## config.mk

```make
export PLATFORM = asap7
export DESIGN_NAME = top44_seq
export DESIGN_NICKNAME = d
export VERILOG_FILES = /design/src/rtl/top44_seq.sv
export SDC_FILE = /design/constraint.sdc
export NUM_CORES = 1
export LEC_CHECK = 0
export ABC_CLOCK_PERIOD_IN_PS = 555
export BUFFER_PORTS_ARGS = -buffer_cell BUFx4_ASAP7_75t_R
export CAP_MARGIN = 20
export CELL_PAD_IN_SITES_DETAIL_PLACEMENT = 0
export CELL_PAD_IN_SITES_GLOBAL_PLACEMENT = 1
export CORE_MARGIN = 0.5
export CORE_UTILIZATION = 45
export CORNER = WC
export CTS_BUF_LIST = BUFx16f_ASAP7_75t_R
export DETAILED_ROUTE_END_ITERATION = 8
export GPL_TIMING_DRIVEN = 1
export PLACE_DENSITY_LB_ADDON = 0.1
export REMOVE_ABC_BUFFERS = 1
export SYNTH_ARGS = -nofsm -noshare
export SYNTH_HDL_FRONTEND = slang
export SYNTH_SLANG_ARGS = --single-unit
```

## constraint.sdc

```tcl
# times in ps, capacitances in fF
create_clock -name clk -period 555 [get_ports clk]
set_input_delay 55.5 -clock clk [delete_from_list [all_inputs] [get_ports clk]]
set_output_delay 55.5 -clock clk [all_outputs]
set_load 3 [all_outputs]
```

## src/rtl/top44_seq.sv

```systemverilog
// Sequencer for a systolic-array pass: stream in_len words from the input SRAM,
// drain the array, then shift out_len results to the output SRAM.
// Optional macro TOP44_SEQ_PERF_CNT_EN adds the 16-bit run_cycles counter.
module top44_seq #(
    parameter int ADDR_W    = 10,
    parameter int DRAIN_CYC = 8
) (
    input  logic              clk,
    input  logic              rst_b,
    input  logic              start,
    input  logic              abort,
    input  logic [ADDR_W-1:0] in_base,
    input  logic [ADDR_W-1:0] out_base,
    input  logic [ADDR_W-1:0] in_len,
    input  logic [ADDR_W-1:0] out_len,
    output logic              input_en_ramin,
    output logic              wr_in,
    output logic [ADDR_W-1:0] adder_in,
    output logic              input_en_sys,
    output logic              output_en_sys,
    output logic              input_en_ramout,
    output logic              wr_out,
    output logic [ADDR_W-1:0] adder_out,
    output logic              busy,
    output logic              done
`ifdef TOP44_SEQ_PERF_CNT_EN
    ,
    output logic [15:0]       run_cycles
`endif
);

    typedef enum logic [2:0] {IDLE, FEED, DRAIN, STORE, DONE} state_t;

    localparam logic [ADDR_W-1:0] ONE        = ADDR_W'(1);
    localparam bit                NO_DRAIN   = (DRAIN_CYC < 1);
    localparam logic [15:0]       DRAIN_LAST = 16'(NO_DRAIN ? 0 : DRAIN_CYC - 1);

    state_t            state;
    logic [ADDR_W-1:0] cnt;
    logic [15:0]       drain_cnt;
    logic [ADDR_W-1:0] out_len_q;
    logic [ADDR_W-1:0] out_ptr;
    logic              start_acc;

    assign wr_in     = 1'b0;
    assign start_acc = (state == IDLE) && start && !abort;

    always_ff @(posedge clk or negedge rst_b) begin
        if (!rst_b) begin
            state           <= IDLE;
            cnt             <= '0;
            drain_cnt       <= '0;
            out_len_q       <= '0;
            out_ptr         <= '0;
            input_en_ramin  <= 1'b0;
            adder_in        <= '0;
            input_en_sys    <= 1'b0;
            output_en_sys   <= 1'b0;
            input_en_ramout <= 1'b0;
            wr_out          <= 1'b0;
            adder_out       <= '0;
            busy            <= 1'b0;
            done            <= 1'b0;
        end else if (abort && state != IDLE) begin
            // Addresses are deliberately left untouched so they hold across an abort.
            state           <= IDLE;
            input_en_ramin  <= 1'b0;
            input_en_sys    <= 1'b0;
            output_en_sys   <= 1'b0;
            input_en_ramout <= 1'b0;
            wr_out          <= 1'b0;
            busy            <= 1'b0;
            done            <= 1'b0;
        end else begin
            // Read data arrives one cycle after the SRAM strobe; accout is registered too.
            input_en_sys    <= input_en_ramin;
            input_en_ramout <= output_en_sys;
            wr_out          <= output_en_sys;
            done            <= 1'b0;
            if (output_en_sys) begin
                adder_out <= out_ptr;
                out_ptr   <= out_ptr + ONE;
            end
            case (state)
                IDLE: begin
                    if (start_acc) begin
                        out_ptr   <= out_base;
                        out_len_q <= out_len;
                        busy      <= 1'b1;
                        if (in_len == '0 || out_len == '0) begin
                            state <= DONE;
                        end else begin
                            state          <= FEED;
                            input_en_ramin <= 1'b1;
                            adder_in       <= in_base;
                            cnt            <= in_len - ONE;
                        end
                    end
                end
                FEED: begin
                    if (cnt == '0) begin
                        input_en_ramin <= 1'b0;
                        if (NO_DRAIN) begin
                            state         <= STORE;
                            output_en_sys <= 1'b1;
                            cnt           <= out_len_q - ONE;
                        end else begin
                            state     <= DRAIN;
                            drain_cnt <= DRAIN_LAST;
                        end
                    end else begin
                        adder_in <= adder_in + ONE;
                        cnt      <= cnt - ONE;
                    end
                end
                DRAIN: begin
                    if (drain_cnt == '0) begin
                        state         <= STORE;
                        output_en_sys <= 1'b1;
                        cnt           <= out_len_q - ONE;
                    end else begin
                        drain_cnt <= drain_cnt - 16'd1;
                    end
                end
                STORE: begin
                    if (cnt == '0) begin
                        output_en_sys <= 1'b0;
                        state         <= DONE;
                    end else begin
                        cnt <= cnt - ONE;
                    end
                end
                DONE: begin
                    done  <= 1'b1;
                    busy  <= 1'b0;
                    state <= IDLE;
                end
                default: state <= IDLE;
            endcase
        end
    end

`ifdef TOP44_SEQ_PERF_CNT_EN
    // Survives abort and completion; only a new accepted start clears it.
    always_ff @(posedge clk or negedge rst_b) begin
        if (!rst_b) begin
            run_cycles <= '0;
        end else if (start_acc) begin
            run_cycles <= '0;
        end else if (busy && run_cycles != 16'hFFFF) begin
            run_cycles <= run_cycles + 16'd1;
        end
    end
`endif

endmodule

```

==> impl_metrics.tcl, run 1 <==
set metrics [dict create \
    status "finished, final reports clean" \
    tns_ps 0 \
    gp_congestion 0.5393 \
    drive_gt1_frac 0.3360 \
    grt_pass1_wl_um 2109 \
    yosys.area.top_type_share 0.4238 \
    die_x_um 13.21 \
    crit_type "register to register" \
    yosysSeqAreaShare 0.4238 \
    die_y_um 13.21 \
    place_ws_ps 60.48 \
    placed_area_um2 78.16 \
    drtIter0Drc 66 \
    rr_startpoint "state[0]" \
    hp-class "primary input to register" \
    r2r_slack_ps 53 \
    coreArea_um2 147.6 \
    reg2regPathDepth 7 \
    async_flop_share 1.000 \
    cts-buffers-inserted 9 \
    h-tree-depth 3 \
    stdcell_count 709 \
    syn_avg_cell_area_um2 0.1409 \
    via_per_inst 6.773 \
    diodes 0 \
    seqPwrFrac 0.355 \
    grt_overflow 0 \
    finalWirelength_um 1269 \
    worst_pin_slew_ps 231.7 \
    rsz0062_at_grt "no" \
    powerDensity_nw_per_um2 8723 \
    die_area_um2 174.5 \
    internal-power_mw 0.4604 \
    power_frac_clock 0.199 \
    critPathLaunchType "register" \
    maxCapViolations 0 \
    ant_nets 0 \
    port_buffers 70 \
    postCtsResizedCells 0 \
    finalHoldViolations 0 \
    finalSetupViolations 0 \
    hp-start "out_len[2]" \
    hold_end "out_len_q[2]" \
    leakage_nw 815.3 \
    clock_path_buffers 2 \
    cts_tree "done" \
    drc_errors 0 \
    fillers 797 \
    synth_most_common_cell "DFFASRHQNx1" \
    synth.cell_area_um2 67.08 \
    grt_use_total 0.09269 \
    worstReg2RegEnd "cnt[2]" \
    ios 72 \
    finClkSkew_ps 4.358 \
    hpwl_um 934.8 \
    initial_utilization 0.4544 \
    cp_max_fo 18 \
    ys_types 41 \
    max_freq_mhz 1991 \
    maxSlewViolCount 0 \
    routedWlPerCell_um 1.790 \
    grt_pass1_vias 4480 \
    cts.clk_slew.worst_paths_ps 15 \
    fp-row-count 45 \
    synthTopCellsByArea "DFFASRHQNx1, AO21x1, OA21x2" \
    synth_warnings 1 \
    grt_max_degree 63 \
    post-route-period-util 0.9049 \
    synth_area_leader_cell "DFFASRHQNx1" \
    synthCells 476 \
    drtPass1Iterations 3 \
    fin_crit_ps 502.2 \
    nets 658 \
    cp.required_ps 587 \
    end_kind "register" \
    synthTopCellsByCount "DFFASRHQNx1, INVx1, AO21x1" \
    cts_num_sinks 75 \
    via_count 4802 \
    cts_root_buf "BUFx16f" \
    power.switching_mw 0.2490 \
    switching_share 0.3506 \
    hold_path_depth 2 \
    synth_ff_type "DFFASRHQNx1" \
    combPwrFrac 0.447 \
    postLayoutCoreUtil 0.5515 \
    syn2layout_area_growth_pct 21.36 \
    dp_cells 693 \
    postCtsSetupRepairBufs 0 \
    fin_ws_ps 52.80 \
    ir_drop_mv 2.296 \
    max_slew_margin 0.2759 \
    synth.ff_latch_count 75 \
    fin_area_um2 81.41 \
    clock_latency_ps 65 \
    cts_hold_buffers 0 \
    arrival_ps 535 \
]
-- worst max-delay path, cell delays in order (launching register included) --
cell and delay, ps:
DFFASRHQNx1 114, BUFx3 58, NAND3x2 48, NAND2x1 27, OA211x2 65, NAND3x2 75, OR3x1 45, OA21x2 32
-- metrics by stage --
step,hold slack [ps],power (mW)
floorplan,27.25,0.4909
global placement,89.83,0.5663
detailed placement,90.36,0.5704
CTS,33.27,0.7118
global route,32.82,0.7359
finish,34.78,0.7102
-- area by class of cell --
class / count / area [um2] / share of cell area
multi-input combinational: 320 / 33.21 / 0.4080
inverter: 48 / 2.143 / 0.02633
sequential: 75 / 28.43 / 0.3492
tap: 90 / 2.624 / 0.03223
clock inverter: 7 / 0.3645 / 0.004477
clock buffer: 9 / 2.887 / 0.03546
timing repair buffer: 84 / 8.427 / 0.1035
tie: 76 / 3.324 / 0.04083
-- layout by cell type, fill, tap and decap left out, types with 2 or more instances in the layout --
master       instances
NAND3x2              2
INVx1               49
BUFx16f              9
OR4x1                6
BUFx2                8
AND4x2               2
BUFx6f               3
TIEHIx1             75
INVx2                5
AO21x1              43
XNOR2x2              6
BUFx3                3
AO22x1               8
XNOR2x1              2
OA211x2             13
NAND2x1             38
AND3x1              21
OA21x2              33
OR3x1               17
XOR2x2               5
AOI21x1             10
OA22x2               2
AND2x2              29
AND4x1              12
AO221x1              3
OAI21x1             10
AO32x1               6
AOI22x1              4
DFFASRHQNx1         75
BUFx4               70
OR5x1                3
AND5x1               3
NAND3x1              2
NOR2x1              21
OR2x2               13
-- worst max path at each step --
stage                 start  cells after the start            to
2_1_floorplan      state[1]                      5    out_ptr[9]
3_3_place_gp         cnt[1]                      6  drain_cnt[8]
3_5_place_dp         cnt[1]                      6  drain_cnt[8]
4_1_cts              cnt[3]                      6  drain_cnt[8]
5_1_grt        drain_cnt[0]                      6        cnt[4]
6_report           state[0]                      7        cnt[2]
-- routing by layer --
| layer | GRT usage | wire length, um |
|---|---|---|
| M7 | 0 | 0 |
| M6 | 0 | 0 |
| M5 | 0.02886 | 31 |
| M4 | 0.02425 | 94 |
| M3 | 0.1852 | 634 |
| M2 | 0.2144 | 509 |
-- registers in the layout, indices dropped and copies added, names as in the netlist --
| signal | count |
|---|---|
| adder_in | 10 |
| adder_out | 10 |
| busy | 1 |
| cnt | 10 |
| done | 1 |
| drain_cnt | 16 |
| input_en_ramin | 1 |
| input_en_sys | 1 |
| out_len_q | 10 |
| out_ptr | 10 |
| output_en_sys | 1 |
| state | 3 |
| wr_out | 1 |
-- cells by family after synthesis --
family / Yosys count / synth area share
flip-flops: 75 / 0.4238
AO/OA/AOI/OAI: 136 / 0.2202
XOR/XNOR: 13 / 0.03151
other: 2 / 0.001304
buffers and inverters: 79 / 0.07977
AND/OR/NAND/NOR: 171 / 0.2434
-- power groups by stage --
stage	sequential [mW]	combinational [mW]	clock [mW]
final	0.252	0.317	0.141
after CTS	0.252	0.318	0.142
after global routing	0.256	0.333	0.146
after floorplan	0.249	0.242	0
after global placement	0.252	0.314	0
after detailed placement	0.253	0.317	0
No activity file was read; power rests on OpenSTA's default activity.
==> inputs of run 2 (changes only) <==
Settings changed: ABC_CLOCK_PERIOD_IN_PS 555 to 620.
Clock period 555 ps to 620 ps, I/O delays scaled along.
==> run 2 against run 1 <==
Effect of this change:
- final cell count down 0.85%
- sequential cell count unchanged
- via count down 1.9%
- design area down 0.70%
- die area unchanged
- clock skew up 0.30 ps
- non-clock buffer count down 5
==> impl_metrics.tcl, run 2 (synthesis gave the netlist of run 1 again) <==
set metrics [dict create \
    routedWlPerCell_um 1.751 \
    fin_ws_ps 76.43 \
    report.power.total_mw 0.6314 \
    max_freq_mhz 1840 \
    cp_slowest_cell "DFFASRHQNx1" \
    finalHoldViolations 0 \
    cts.clk_slew.worst_paths_ps 15 \
    finClkSkew_ps 4.658 \
    postCtsSetupRepairBufs 0 \
    maxCapViolations 0 \
    die_x_um 13.21 \
    max_slew_margin 0.2139 \
    grt_use_total 0.08893 \
    cts_tree "done" \
    drc_errors 0 \
    ir_drop_mv 2.263 \
    finalWirelength_um 1231 \
    end_kind "register" \
    ios 72 \
    cts_root_buf "BUFx16f" \
    via_count 4713 \
    cts_hold_buffers 0 \
    postCtsResizedCells 0 \
    largest_reg_flops 16 \
    powerDensity_nw_per_um2 7810 \
    arrival_ps 575 \
    placed_area_um2 77.62 \
    drtIter0Drc 92 \
    maxSlewViolCount 0 \
    drive_gt1_frac 0.3312 \
    fin_area_um2 80.85 \
    fillers 808 \
    grt_overflow 0 \
    fp-row-count 45 \
    critPathLaunchType "register" \
    finalSetupViolations 0 \
    die_area_um2 174.5 \
    cp.required_ps 651 \
    place_ws_ps 82.85 \
    h-tree-depth 3 \
    postLayoutCoreUtil 0.5477 \
    die_y_um 13.21 \
    status "finished, final reports clean" \
    grt_pass1_vias 4474 \
    rsz0062_at_grt "no" \
    drtPass1Iterations 3 \
    fin_crit_ps 543.6 \
    coreArea_um2 147.6 \
    clock_latency_ps 65 \
    worstPathCellList "BUFx6f > AND5x1 > OA211x2 > AND5x2 > XNOR2x1 > AND2x2" \
    grt_max_degree 61 \
    via_per_inst 6.704 \
    final_cell_mix "DFFASRHQNx1, TIEHIx1, BUFx4" \
    initial_utilization 0.4544 \
    hpwl_um 917.1 \
    diodes 0 \
    post-route-period-util 0.8767 \
    nets 653 \
    crit_type "register to register" \
    clock_path_buffers 2 \
    cts-buffers-inserted 9 \
    cp_max_fo 21 \
    port_buffers 70 \
    holdWs_ps 35.79 \
    worst_pin_slew_ps 251.6 \
    hp-class "primary input to async pin" \
    grt_pass1_wl_um 2038 \
    cts_num_sinks 75 \
    top_register "drain_cnt" \
    critPathMaxStageDelay_ps 137 \
    syn2layout_area_growth_pct 20.52 \
    leakage_nw 800.3 \
    ant_nets 0 \
    gp_congestion 0.5635 \
]
run 2: cell types whose count changed in the layout (fill, tap and decap cells not counted), sizes merged:
cell  change
BUF       -5
INV       -1
run 2: layout make-up:
class / instances / area, um2 / share of cell area
Multi-Input combinational cell: 320 / 33.21 / 0.4108
Sequential cell: 75 / 28.43 / 0.3517
Timing Repair Buffer: 79 / 7.888 / 0.09757
Tie cell: 76 / 3.324 / 0.04112
Clock buffer: 9 / 2.887 / 0.03571
Tap cell: 90 / 2.624 / 0.03246
Inverter: 48 / 2.143 / 0.02651
Clock inverter: 6 / 0.3353 / 0.004148
run 2: metal layers:
layer	wire (um)	track usage	share of wire
M4	76	0.02221	0.062
M6	0	0	0
M2	526	0.2154	0.43
M5	31	0.02956	0.025
M7	0	0	0
M3	597	0.1695	0.48
run 2: worst paths after layout:
kind / startpoint / end / slack [ps] / cells after the start
max: state[1] / drain_cnt[6] / 76 / 6
min: rst_b / adder_out[0] / 36 / 1
max reg2reg: state[1] / drain_cnt[6] / 76 / 6
min reg2reg: adder_in[4] / adder_in[4] / 90 / 1
max in group asynchronous: rst_b / wr_out / 423 / 2
min in group clk: out_len[9] / out_len_q[9] / 41 / 2
run 2: critical path: cells and delay by family (launching register included):
family                    cells  cell delay, ps
buffers and inverters         1              66
and+or+nand+nor               3             178
xor gates and xnor gates      1              35
DFF                           1             137
AOI/OAI and AO/OA             1              90
run 2: per-stage QoR:
step	TNS, ps	std cells
final	0	703
after global routing	0	703
after CTS	0	703
after detailed placement	0	688
after global placement	0	688
after floorplan	-15.63	519
run 2: where the power goes:
part / internal [mW] / switching [mW] / total, mW
sequential: 0.182 / 0.0462 / 0.228
clock: 0.0796 / 0.0461 / 0.126
combinational: 0.148 / 0.129 / 0.277
total: 0.409 / 0.221 / 0.631
==> inputs of run 3 (changes only) <==
Settings changed: BUFFER_PORTS_ARGS -buffer_cell BUFx4_ASAP7_75t_R to -buffer_cell BUFx2_ASAP7_75t_R.
==> run 3 against run 2 <==
Effect of this change:
- die area stayed put
- worst hold slack lost 11 ps
- via count rose by 0.47%
- final cell count unchanged
- register-to-register slack worse by 15 ps
- critical path type unchanged
- sequential power about the same
==> impl_metrics.tcl, run 3 (synthesis gave the netlist of run 1 again) <==
set metrics [dict create \
    status "finished, final reports clean" \
    rsz0062_at_grt "no" \
    cp_max_fo 13 \
    placed_area_um2 75.66 \
    fin_crit_ps 558.8 \
    grt_pass1_vias 4335 \
    worstReg2RegEnd "cnt[8]" \
    ir_drop_mv 2.122 \
    via_per_inst 6.735 \
    cts_hold_buffers 0 \
    cts_tree "done" \
    power.switching_mw 0.2196 \
    cts-buffers-inserted 9 \
    fin_area_um2 78.88 \
    leakage_nw 750.9 \
    max_slew_margin 0.3871 \
    drtPass1Iterations 3 \
    grt_overflow 0 \
    grt_max_degree 40 \
    end_kind "register" \
    r2r_slack_ps 61 \
    final_cell_mix "DFFASRHQNx1, TIEHIx1, BUFx2" \
    critPathLaunchType "register" \
    hp-class "primary input to async pin" \
    holdWs_ps 25.19 \
    diodes 0 \
    die_area_um2 174.5 \
    postCtsResizedCells 0 \
    drc_errors 0 \
    ios 72 \
    finalSetupViolations 0 \
    die_x_um 13.21 \
    reg2regPathDepth 6 \
    finalHoldViolations 0 \
    powerDensity_nw_per_um2 7813 \
    hpwl_um 897 \
    power_frac_clock 0.205 \
    grtUsagem3 0.1712 \
    post-route-period-util 0.9014 \
    finClkSkew_ps 5.012 \
    port_buffers 70 \
    h-tree-depth 3 \
    m4_wirelength_um 85 \
    cts_root_buf "BUFx16f" \
    ant_nets 0 \
    busiest_layer "M2" \
    syn2layout_area_growth_pct 17.58 \
    report.power.total_mw 0.6162 \
    maxCapViolations 0 \
    initial_utilization 0.4544 \
    switching_share 0.3564 \
    maxSlewViolCount 0 \
    rr_startpoint "state[0]" \
    top_register "drain_cnt" \
    die_y_um 13.21 \
    internal-power_mw 0.3958 \
    coreArea_um2 147.6 \
    arrival_ps 591 \
    finalWirelength_um 1227 \
    max_freq_mhz 1789 \
    clock_latency_ps 66 \
    drive_gt1_frac 0.3328 \
    routedWlPerCell_um 1.745 \
    grt_use_total 0.08889 \
    combPwrFrac 0.425 \
    grt_pass1_wl_um 2005 \
    via_count 4735 \
    drtIter0Drc 101 \
    cp.required_ps 652 \
    worst_pin_slew_ps 196.1 \
    m2_usage 0.2143 \
    m4_usage 0.02085 \
    cts.clk_slew.worst_paths_ps 15 \
    dr_wl_m3_um 595 \
    gp_congestion 0.5328 \
    largest_reg_flops 16 \
    nets 653 \
    clock_path_buffers 2 \
    wl_m2_um 514 \
    cts_num_sinks 75 \
    crit_type "register to register" \
    postCtsSetupRepairBufs 0 \
    seqPwrFrac 0.371 \
    fp-row-count 45 \
]
run 3: cell type report:
cell class / instances / area [um2]
clock buffers: 9 / 2.887
inverters: 48 / 2.143
clock inverters: 6 / 0.3353
fillers: 810 / 68.74
repair buffers: 79 / 5.919
multi-input cells: 320 / 33.21
flip-flops and latches: 75 / 28.43
tie cells: 76 / 3.324
well taps: 90 / 2.624
run 3: routing by layer:
metal | up-vias | share of wire
M7 | - | 0
M6 | 0 | 0
M1 | 1826 | -
M2 | 2627 | 0.42
M5 | 0 | 0.025
M4 | 40 | 0.069
M3 | 242 | 0.48
run 3: critical path: stages, from the launching register on:
cell and delay [ps]:
DFFASRHQNx1 143, NAND2x1 110, AND2x2 62, OA222x2 68
AND4x2 69, XNOR2x1 36, OA21x2 33
run 3: power groups by stage:
| stage | clock network (mW) | registers [mW] | logic [mW] |
|---|---|---|---|
| floorplan | 0 | 0.223 | 0.217 |
| global placement | 0 | 0.229 | 0.260 |
| detailed placement | 0 | 0.230 | 0.262 |
| CTS | 0.127 | 0.228 | 0.263 |
| global route | 0.131 | 0.232 | 0.276 |
| finish | 0.126 | 0.229 | 0.262 |
run 3: stage by stage:
step / util / setup WS, ps / std cells / setup TNS (ps)
6_report: 0.5343 / 61.16 / 703 / 0
5_1_grt: 0.5343 / 52.83 / 703 / 0
4_1_cts: 0.5343 / 64.70 / 703 / 0
3_5_place_dp: 0.5125 / 67.82 / 688 / 0
3_3_place_gp: 0.5125 / 74.97 / 688 / 0
2_1_floorplan: - / -15.21 / 519 / -15.63
run 3: worst max-delay path by stage:
| stage | end | startpoint | cells after the start |
|---|---|---|---|
| 4_1_cts | cnt[8] | state[0] | 6 |
| 6_report | cnt[8] | state[0] | 6 |
| 5_1_grt | cnt[8] | state[0] | 6 |
| 2_1_floorplan | out_ptr[9] | state[1] | 5 |
| 3_3_place_gp | cnt[8] | state[0] | 6 |
| 3_5_place_dp | cnt[8] | state[0] | 6 |
